<file path="src/rtl/game_pkg.sv">
// Shared game definitions: screen geometry, coordinate width, slot state
// encoding and small helpers used by the obstacle logic.
package game_pkg;

  localparam int unsigned SCREEN_W = 640;
  localparam int unsigned SCREEN_H = 480;
  localparam int unsigned COORD_W  = 10;

  // Galois feedback mask for x^16+x^14+x^13+x^11+1 (right-shifting form).
  localparam logic [15:0] LFSR_TAPS = 16'hB400;

  typedef enum logic [1:0] {
    SLOT_IDLE   = 2'd0,
    SLOT_MOVING = 2'd1,
    SLOT_HIT    = 2'd2
  } slot_state_t;

  // Number of set bits in an 8-bit vector.
  function automatic logic [3:0] popcount8(input logic [7:0] v);
    logic [3:0] n;
    n = '0;
    for (int unsigned i = 0; i < 8; i++) begin
      n = n + 4'(v[i]);
    end
    return n;
  endfunction

endpackage

</file>
<file path="src/rtl/obstacle_slot.sv">
// One obstacle slot: IDLE/MOVING/HIT state machine, position, vertical
// direction and hit hold timer.
// Ports:
//   clk, rst        clock, asynchronous active-high reset
//   tick_i          game tick (already gated by pause)
//   spawn_i         load spawn position and start moving (only when IDLE)
//   spawn_y_i       Y coordinate for a spawn
//   collision_i     collision flag from the detector
//   state_o         current slot state
//   active_o/hit_o  registered MOVING-or-HIT / HIT flags
//   x_o, y_o        registered position
//   enter_hit_c     combinational: slot enters HIT on this tick
module obstacle_slot
  import game_pkg::*;
#(
  parameter logic [COORD_W-1:0] OBS_WIDTH        = 10'd30,
  parameter logic [COORD_W-1:0] X_SPEED          = 10'd5,
  parameter logic [COORD_W-1:0] Y_INITIAL_OFFSET = 10'd50,
  parameter logic [COORD_W-1:0] Y_AMPLITUDE      = 10'd60,
  parameter int unsigned        HIT_HOLD         = 8
) (
  input  logic               clk,
  input  logic               rst,
  input  logic               tick_i,
  input  logic               spawn_i,
  input  logic [COORD_W-1:0] spawn_y_i,
  input  logic               collision_i,
  output slot_state_t        state_o,
  output logic               active_o,
  output logic               hit_o,
  output logic [COORD_W-1:0] x_o,
  output logic [COORD_W-1:0] y_o,
  output logic               enter_hit_c
);

  localparam int unsigned        HOLD_W    = (HIT_HOLD > 1) ? $clog2(HIT_HOLD) : 1;
  localparam logic [HOLD_W-1:0]  HOLD_LAST = HOLD_W'(HIT_HOLD - 1);
  localparam logic [COORD_W-1:0] SPAWN_X   = COORD_W'(SCREEN_W) - OBS_WIDTH;
  localparam logic [COORD_W-1:0] Y_TOP     = Y_INITIAL_OFFSET;
  localparam logic [COORD_W-1:0] Y_BOT     = Y_INITIAL_OFFSET + Y_AMPLITUDE;

  slot_state_t        state_q, state_d;
  logic [COORD_W-1:0] x_q, x_d;
  logic [COORD_W-1:0] y_q, y_d;
  logic               dir_q, dir_d;     // 1 = down (y increasing)
  logic [HOLD_W-1:0]  hold_q, hold_d;
  logic               active_q, active_d;
  logic               hit_q, hit_d;

  // State register.
  always_ff @(posedge clk or posedge rst) begin
    if (rst) begin
      state_q  <= SLOT_IDLE;
      x_q      <= '0;
      y_q      <= '0;
      dir_q    <= 1'b1;
      hold_q   <= '0;
      active_q <= 1'b0;
      hit_q    <= 1'b0;
    end else begin
      state_q  <= state_d;
      x_q      <= x_d;
      y_q      <= y_d;
      dir_q    <= dir_d;
      hold_q   <= hold_d;
      active_q <= active_d;
      hit_q    <= hit_d;
    end
  end

  // Next-state, motion and hold timer.
  always_comb begin
    state_d     = state_q;
    x_d         = x_q;
    y_d         = y_q;
    dir_d       = dir_q;
    hold_d      = hold_q;
    enter_hit_c = 1'b0;

    case (state_q)
      SLOT_IDLE: begin
        if (spawn_i) begin
          state_d = SLOT_MOVING;
          x_d     = SPAWN_X;
          y_d     = spawn_y_i;
          dir_d   = 1'b1;
        end
      end

      SLOT_MOVING: begin
        if (tick_i) begin
          // Collision wins over a simultaneous left-edge exit.
          if (collision_i) begin
            state_d     = SLOT_HIT;
            hold_d      = '0;
            enter_hit_c = 1'b1;
          end else if (x_q < X_SPEED) begin
            state_d = SLOT_IDLE;
            x_d     = '0;
            y_d     = '0;
            dir_d   = 1'b1;
          end else begin
            x_d = x_q - X_SPEED;
            // At a band edge the reversed step is applied on this same tick.
            if (dir_q) begin
              if (y_q >= Y_BOT) begin
                dir_d = 1'b0;
                y_d   = y_q - COORD_W'(1);
              end else begin
                y_d = y_q + COORD_W'(1);
              end
            end else begin
              if (y_q <= Y_TOP) begin
                dir_d = 1'b1;
                y_d   = y_q + COORD_W'(1);
              end else begin
                y_d = y_q - COORD_W'(1);
              end
            end
          end
        end
      end

      SLOT_HIT: begin
        if (tick_i) begin
          if (hold_q == HOLD_LAST) begin
            state_d = SLOT_IDLE;
            hold_d  = '0;
            x_d     = '0;
            y_d     = '0;
            dir_d   = 1'b1;
          end else begin
            hold_d = hold_q + HOLD_W'(1);
          end
        end
      end

      default: begin
        state_d = SLOT_IDLE;
      end
    endcase

    active_d = (state_d != SLOT_IDLE);
    hit_d    = (state_d == SLOT_HIT);
  end

  assign state_o  = state_q;
  assign active_o = active_q;
  assign hit_o    = hit_q;
  assign x_o      = x_q;
  assign y_o      = y_q;

endmodule

</file>
<file path="src/rtl/obstacle_array_control.sv">
// Obstacle array controller: spawn timing, random spawn height, slot
// arbitration and hit accounting around NUM_OBS obstacle_slot instances.
// Ports:
//   clk, rst       clock, asynchronous active-high reset
//   game_en        one-clk game tick strobe
//   pause          suppresses game ticks while high
//   collision_vec  per-slot collision flags
//   obs_active     slot is MOVING or HIT
//   obs_hit        slot is HIT
//   obs_x, obs_y   packed 10-bit positions, slot i at [10i+9:10i]
//   hit_pulse      one-clk strobe after a tick where any slot entered HIT
//   hit_count      saturating cumulative hit count
module obstacle_array_control
  import game_pkg::*;
#(
  parameter int unsigned        NUM_OBS          = 4,
  parameter logic [COORD_W-1:0] OBS_WIDTH        = 10'd30,
  parameter logic [COORD_W-1:0] X_SPEED          = 10'd5,
  parameter logic [COORD_W-1:0] Y_INITIAL_OFFSET = 10'd50,
  parameter logic [COORD_W-1:0] Y_AMPLITUDE      = 10'd60,
  parameter int unsigned        Y_RANGE_LOG2     = 6,
  parameter int unsigned        SPAWN_INTERVAL   = 64,
  parameter int unsigned        HIT_HOLD         = 8,
  parameter logic [15:0]        LFSR_SEED        = 16'hACE1
) (
  input  logic                         clk,
  input  logic                         rst,
  input  logic                         game_en,
  input  logic                         pause,
  input  logic [NUM_OBS-1:0]           collision_vec,
  output logic [NUM_OBS-1:0]           obs_active,
  output logic [NUM_OBS-1:0]           obs_hit,
  output logic [NUM_OBS*COORD_W-1:0]   obs_x,
  output logic [NUM_OBS*COORD_W-1:0]   obs_y,
  output logic                         hit_pulse,
  output logic [7:0]                   hit_count
);

  localparam int unsigned        CNT_W    = (SPAWN_INTERVAL > 1) ? $clog2(SPAWN_INTERVAL) : 1;
  localparam logic [CNT_W-1:0]   CNT_LAST = CNT_W'(SPAWN_INTERVAL - 1);
  localparam logic [COORD_W-1:0] Y_BOT    = Y_INITIAL_OFFSET + Y_AMPLITUDE;

  logic               tick_c;
  logic [CNT_W-1:0]   cnt_q, cnt_d;
  logic [15:0]        lfsr_q, lfsr_d;
  logic               hit_pulse_q, hit_pulse_d;
  logic [7:0]         hit_count_q, hit_count_d;

  logic               spawn_attempt_c;
  logic               found_c;
  logic [NUM_OBS-1:0] spawn_vec_c;
  logic [NUM_OBS-1:0] enter_vec_c;
  logic [COORD_W-1:0] y_sum_c;
  logic [COORD_W-1:0] spawn_y_c;
  logic [8:0]         count_sum_c;
  slot_state_t        slot_state [NUM_OBS];

  assign tick_c = game_en & ~pause;

  // Controller registers.
  always_ff @(posedge clk or posedge rst) begin
    if (rst) begin
      cnt_q       <= '0;
      lfsr_q      <= LFSR_SEED;
      hit_pulse_q <= 1'b0;
      hit_count_q <= '0;
    end else begin
      cnt_q       <= cnt_d;
      lfsr_q      <= lfsr_d;
      hit_pulse_q <= hit_pulse_d;
      hit_count_q <= hit_count_d;
    end
  end

  // Spawn counter and LFSR advance only on ticks.
  always_comb begin
    cnt_d           = cnt_q;
    lfsr_d          = lfsr_q;
    spawn_attempt_c = 1'b0;
    if (tick_c) begin
      lfsr_d = {1'b0, lfsr_q[15:1]} ^ (lfsr_q[0] ? LFSR_TAPS : 16'h0000);
      if (cnt_q == CNT_LAST) begin
        cnt_d           = '0;
        spawn_attempt_c = 1'b1;
      end else begin
        cnt_d = cnt_q + CNT_W'(1);
      end
    end
  end

  // Lowest-index IDLE slot in the pre-tick state takes the spawn; none means drop.
  always_comb begin
    spawn_vec_c = '0;
    found_c     = 1'b0;
    for (int unsigned i = 0; i < NUM_OBS; i++) begin
      if (!found_c && slot_state[i] == SLOT_IDLE) begin
        spawn_vec_c[i] = spawn_attempt_c;
        found_c        = 1'b1;
      end
    end
  end

  // Spawn height from the current LFSR value, clamped to the band bottom.
  always_comb begin
    y_sum_c   = Y_INITIAL_OFFSET + COORD_W'(lfsr_q[Y_RANGE_LOG2-1:0]);
    spawn_y_c = (y_sum_c > Y_BOT) ? Y_BOT : y_sum_c;
  end

  // Hit strobe and saturating hit counter.
  always_comb begin
    count_sum_c = 9'(hit_count_q) + 9'(popcount8(8'(enter_vec_c)));
    hit_count_d = count_sum_c[8] ? 8'hFF : count_sum_c[7:0];
    hit_pulse_d = |enter_vec_c;
  end

  for (genvar i = 0; i < NUM_OBS; i++) begin : g_slot
    obstacle_slot #(
      .OBS_WIDTH        (OBS_WIDTH),
      .X_SPEED          (X_SPEED),
      .Y_INITIAL_OFFSET (Y_INITIAL_OFFSET),
      .Y_AMPLITUDE      (Y_AMPLITUDE),
      .HIT_HOLD         (HIT_HOLD)
    ) u_slot (
      .clk         (clk),
      .rst         (rst),
      .tick_i      (tick_c),
      .spawn_i     (spawn_vec_c[i]),
      .spawn_y_i   (spawn_y_c),
      .collision_i (collision_vec[i]),
      .state_o     (slot_state[i]),
      .active_o    (obs_active[i]),
      .hit_o       (obs_hit[i]),
      .x_o         (obs_x[COORD_W*i +: COORD_W]),
      .y_o         (obs_y[COORD_W*i +: COORD_W]),
      .enter_hit_c (enter_vec_c[i])
    );
  end

  assign hit_pulse = hit_pulse_q;
  assign hit_count = hit_count_q;

endmodule

</file>
<file path="config.mk">
export PLATFORM = asap7
export DESIGN_NAME = obstacle_array_control
export DESIGN_NICKNAME = d
export VERILOG_FILES = /design/src/rtl/game_pkg.sv /design/src/rtl/obstacle_slot.sv /design/src/rtl/obstacle_array_control.sv
export SDC_FILE = /design/constraint.sdc
export NUM_CORES = 1
export LEC_CHECK = 0
export ABC_AREA = 1
export BUFFER_PORTS_ARGS = -buffer_cell BUFx2_ASAP7_75t_R
export CORE_MARGIN = 1
export CORE_UTILIZATION = 61
export CORNER = WC
export CTS_CLUSTER_SIZE = 25
export DETAILED_ROUTE_END_ITERATION = 6
export PLACE_DENSITY = 0.83
export SKIP_LAST_GASP = 1
export SLEW_MARGIN = 20
export SYNTH_ARGS = -nofsm -noshare
export SYNTH_HDL_FRONTEND = slang
export SYNTH_SLANG_ARGS = --single-unit
</file>
<file path="constraint.sdc">
# times in ps, capacitances in fF
create_clock -name clk -period 1340 [get_ports clk]
set_input_delay 268 -clock clk [delete_from_list [all_inputs] [get_ports clk]]
set_output_delay 268 -clock clk [all_outputs]
set_load 1 [all_outputs]
</file>
==> results_dict.tcl, run 1 <==
set metrics [dict create \
    clock_path_buffers 2 \
    n_antenna_cell 0 \
    die-area_sq_um 303.2 \
    synthCells 1131 \
    drive_gt1_frac 0.2339 \
    h-tree-depth 4 \
    fmax_mhz 1095 \
    hold_slack_ps 80.28 \
    clk_pin_slew_ps 23 \
    setup_tns_ps 0 \
    synth_cell_types 38 \
    synth_warnings 1 \
    cts_hold_buf 0 \
    required_ps 1421 \
    grt-ovfl-total 0 \
    rsz0062_at_grt "no" \
    setup_viol 0 \
    worstPathArrival_ps 994 \
    ir_worst_vdd_mv 1.409 \
    seq_area_frac_synth 0.3637 \
    ys.flop_type "DFFASRHQNx1" \
    fin_crit_sh 0.6814 \
    drv_cap 0 \
    cts-resized-gates 0 \
    avgSynthCellArea_sq_um 0.1281 \
    pre_cts_ws_ps 299.6 \
    num_rows 56 \
    ios 105 \
    route.detailed.drc 0 \
    cts_setup_buffers 0 \
    io_buffer_count 104 \
    cp-start-kind "input port" \
    cts_made_buffers 17 \
    relSlewSlack 0.2902 \
    wl_um 2628 \
    grt_max_degree 71 \
    syn_to_final_growth_pct 13.18 \
    wl_per_cell_um 1.776 \
    gp_congestion 0.5680 \
    worst_pin_slew_ps 227.2 \
    hold_viol_final 0 \
    first_global_vias 9290 \
    finalPower_w 0.0006389 \
    endpoint_kind "flip-flop" \
    fin_skew_ps 8.804 \
    clk_latency_ps 125 \
    cpMaxStageDelayCell "FAx1" \
    yosysTopAreaCell "DFFASRHQNx1" \
    cts_root_buf "BUFx4" \
    power.leakage_nw 1694 \
    grt_usage 0.1081 \
    syn-cell-area_sq_um 144.9 \
    worstSetupPathType "input port to flip-flop" \
    num_vias 10010 \
    synthArstFlopShare 1.000 \
    dieWidth_um 17.41 \
    period_minus_slack_ps 913.1 \
    critical_path_peak_fanout 12 \
    postLayoutSetupSlackWorst_ps 426.9 \
    antenna_left 0 \
    powerDensity_nw_per_um2 3896 \
    grt_pass1_wl_um 4365 \
    cts_tree "built" \
    start_util 0.6249 \
    vias_per_cell 6.761 \
    synth_seq_cells 139 \
    hpwl_um 2018 \
    drv_slew 0 \
    utilization 0.7072 \
    ff2ff_path_depth 13 \
    dr.pass1.iters 4 \
    cts.sinks 139 \
    die_h_um 17.41 \
    path_cells "BUFx2 > INVx1 > NOR2x1 > AND3x1 > FAx1 > FAx1 > INVx1 > FAx1 > INVx1 > OR3x1 > OR3x1 > OR3x1 > NAND2x1" \
    hold_path_class "flip-flop to flip-flop" \
    hold_depth 1 \
    slowest_delay_ps 113 \
    core_area_sq_um 231.9 \
    outcome "finished clean" \
    yosys.area.top_type_share 0.3637 \
    synth.top_cells.by_area "DFFASRHQNx1 (36%), OAI21x1 (8.5%), NAND2x1 (8.0%)" \
    first_iter_violations 149 \
    nets 1367 \
]
==> flip-flops by register name (all words and copies together) (netlist names), 6 cells and up <==
name and cells:
g_slot.u_slot.y_o 40, g_slot.u_slot.x_o 40, g_slot.u_slot.hold_q 12, lfsr_q 16, hit_count 8, cnt_q 6
==> worst paths after layout <==
path / from / to / slack (ps)
max: game_en / hit_count[2] / 427
min: lfsr_q[10] / lfsr_q[9] / 80
max reg2reg: g_slot[0].u_slot.hit_o / hit_count[2] / 519
min reg2reg: lfsr_q[10] / lfsr_q[9] / 80
max in group asynchronous: rst / g_slot[2].u_slot.dir_q / 897
min in group asynchronous: rst / g_slot[3].u_slot.y_o[8] / 182
==> final cells by class <==
cell class	count	area [sq um]
Multi-Input combinational cell	754	79.71
Fill cell	1227	67.88
Sequential cell	139	52.69
Inverter	193	8.952
Timing Repair Buffer	112	8.209
Tie cell	139	6.080
Clock buffer	20	3.820
Tap cell	112	3.266
Clock inverter	11	1.268
==> report_power, final <==
group          total (W)  switching, W  internal (W)  leakage (nW)
clock network  0.0000910     0.0000411     0.0000498          95.8
registers       0.000179     0.0000423      0.000136           303
logic           0.000369      0.000212      0.000156          1300
==> cell usage in the layout, fill, tap and decap left out, drive strengths merged <==
cell type and count:
INV 203, NAND2 142, DFFASRHQN 139, TIEHI 139
BUF 132, NOR2 117, OAI21 106, AOI21 84
AO21 70, AND2 57, XOR2 39, OA21 32
AND3 32, NAND3 19, OR3 11, NOR3 10
AOI22 8, AND4 5, OR2 5, OAI22 3
XNOR2 3, AO32 3, FA 3, AOI211 2
OR4 2, MAJ 1, CKINVDC 1
==> worst max-delay path, delay by kind of cell <==
family | cells | cell delay, ps
buf+inv | 4 | 108
simple gates | 6 | 399
fa+ha+maj | 3 | 213
==> routing by layer <==
metal | routed length (um) | vias to the layer above | global-route usage | part of all wire
M1 | - | 3882 | - | -
M6 | 0 | 0 | 0 | 0
M4 | 281 | 78 | 0.02365 | 0.11
M7 | 0 | - | 0 | 0
M2 | 962 | 5486 | 0.2592 | 0.37
M5 | 70 | 0 | 0.02594 | 0.027
M3 | 1315 | 561 | 0.2201 | 0.50
==> cells in the mapped netlist (all sizes together) (8+ instances only) <==
cell / n
AND2: 57
AND3: 32
AO21: 70
AOI21: 84
AOI22: 8
BUF: 44
DFFASRHQN: 139
INV: 193
NAND2: 142
NAND3: 19
NOR2: 117
NOR3: 10
OA21: 32
OAI21: 106
OR3: 11
XOR2: 39
==> kinds of logic (layout without fill, tap and decap cells) <==
group / count (synthesis) / in the layout / synth area share
AND/OR/NAND/NOR: 400 / 400 / 0.2648
flip-flops: 139 / 139 / 0.3637
XOR/XNOR: 42 / 42 / 0.04649
adder cells (fa/ha/maj): 4 / 4 / 0.005132
other: 1 / 139 / 0.0003019
buffers and inverters: 237 / 336 / 0.08593
AO/OA/AOI/OAI: 308 / 308 / 0.2336
==> stage by stage <==
step	cell area [sq um]	std cells
after floorplan	150.9	1269
final	164.0	1480
after global placement	158.9	1449
after CTS	164.0	1480
after detailed placement	158.9	1449
after global routing	164.0	1480
(Power assumes the default switching activity.)
==> run 2, diff against run 1 <==
CORE_UTILIZATION = 55   (was 61)
PLACE_DENSITY = 0.79   (was 0.83)
clock period = 840 ps   (was 1340 ps; I/O delays follow)
==> results_dict.tcl, run 2 (synthesized netlist as in run 1, its figures left out) <==
set metrics [dict create \
    outcome "finished clean" \
    hold_viol_final 0 \
    finalPower_w 0.001021 \
    relSlewSlack 0.1985 \
    setup_viol 0 \
    num_vias 10100 \
    cp-start-kind "flip-flop" \
    ir_worst_vdd_mv 2.911 \
    hold_path_class "input port to asynchronous set/reset pin" \
    setup_tns_ps 0 \
    cts-resized-gates 0 \
    cpMaxStageDelayCell "DFFASRHQNx1" \
    start_util 0.5615 \
    clock_path_buffers 2 \
    cts_made_buffers 17 \
    cpLargestDelayFamily "simple AND/OR/NAND/NOR gates" \
    die_h_um 18.23 \
    dr.pass1.iters 4 \
    slowest_delay_ps 117 \
    power.leakage_nw 1719 \
    drive_gt1_frac 0.2378 \
    syn_to_final_growth_pct 14.00 \
    path_cells "INVx2 > NOR2x2 > AND3x1 > FAx1 > FAx1 > INVx1 > FAx1 > INVx1 > OR3x1 > OR3x1 > OR3x1 > NAND2x1" \
    worstSetupPathType "flip-flop to flip-flop" \
    wl_um 2672 \
    clk_pin_slew_ps 26 \
    die-area_sq_um 332.4 \
    final_common_cell "INVx1" \
    grtUsagem4 0.02037 \
    ios 105 \
    io_buffer_count 104 \
    cts_hold_buf 0 \
    n_antenna_cell 0 \
    clk_latency_ps 125 \
    fin_skew_ps 9.414 \
    cts_setup_buffers 0 \
    h-tree-depth 4 \
    endpoint_kind "flip-flop" \
    required_ps 927 \
    powerDensity_nw_per_um2 6181 \
    num_rows 59 \
    fmax_mhz 1311 \
    worstPathArrival_ps 850 \
    grt_pass1_wl_um 4416 \
    layout_common_cells "INVx1 (169), DFFASRHQNx1 (139), TIEHIx1 (139), NAND2x1 (133), BUFx2 (113)" \
    critPathBufInv 3 \
    cts_tree "built" \
    gp_congestion 0.5535 \
    m4WireLength_um 243 \
    cts.sinks 139 \
    wl_m3_um 1371 \
    route.detailed.drc 0 \
    drv_cap 0 \
    fin_crit_sh 0.9079 \
    wl_per_cell_um 1.790 \
    core_area_sq_um 258.1 \
    antenna_left 0 \
    first_global_vias 9330 \
    busiest_layer "M2" \
    cts_root_buf "BUFx4" \
    gr-usage-m2 0.2457 \
    grt-ovfl-total 0 \
    m3_usage 0.2076 \
    period_minus_slack_ps 762.6 \
    hpwl_um 2029 \
    drv_slew 0 \
    wirelength_m2_um 1000 \
    vias_per_cell 6.765 \
    rsz0062_at_grt "no" \
    grt_max_degree 79 \
    dieWidth_um 18.23 \
    hold_slack_ps 78.44 \
    first_iter_violations 183 \
    nets 1374 \
    grt_usage 0.1011 \
    critical_path_peak_fanout 7 \
    worst_pin_slew_ps 256.5 \
]
[run 2: final cells by class]
cell class | count | area [sq um]
clock buffers | 18 | 3.543
clock inverters | 13 | 1.793
fillers | 1455 | 92.89
inverters | 193 | 8.981
multi-input cells | 754 | 79.71
flip-flops and latches | 139 | 52.69
well taps | 118 | 3.441
tie cells | 139 | 6.080
repair buffers | 119 | 8.938
[run 2: final timing paths]
kind | from | endpoint | slack, ps | cells after the start
max | g_slot[2].u_slot.hit_o | hit_count[1] | 77 | 12
min | rst | g_slot[0].u_slot.y_o[2] | 78 | 2
max reg2reg | g_slot[2].u_slot.hit_o | hit_count[1] | 77 | 12
min reg2reg | lfsr_q[10] | lfsr_q[9] | 81 | 1
max in group asynchronous | rst | lfsr_q[15] | 520 | 3
min in group clk | lfsr_q[10] | lfsr_q[9] | 81 | 1
[run 2: worst reg2reg max path: stages (launching register included)]
cell and delay [ps]:
DFFASRHQNx1 117, INVx2 31, NOR2x2 38, AND3x1 47, FAx1 115, FAx1 50
INVx1 36, FAx1 49, INVx1 24, OR3x1 50, OR3x1 57, OR3x1 81
NAND2x1 32
[run 2: routing by layer]
metal  vias up  share of wire
M7           -              0
M6           0              0
M5           0          0.021
M4          72          0.091
M3         538           0.51
M2        5594           0.37
M1        3896              -
[run 2: per-stage QoR]
stage,util,instances,setup WS [ps],instance area [sq um]
after floorplan,-,1269,10.24,150.9
final,0.6401,1493,77.35,165.2
after global routing,0.6401,1493,29.58,165.2
after detailed placement,0.6194,1462,21.07,159.8
after global placement,0.6185,1460,41.09,159.6
after CTS,0.6401,1493,71.63,165.2
[run 2: report_power, final]
part / switching, W / total (W) / leakage (nW) / internal [W]
clock: 0.0000700 / 0.000147 / 96.5 / 0.0000768
combinational: 0.000338 / 0.000589 / 1320 / 0.000250
sequential: 0.0000672 / 0.000285 / 303 / 0.000217
total: 0.000475 / 0.00102 / 1720 / 0.000544
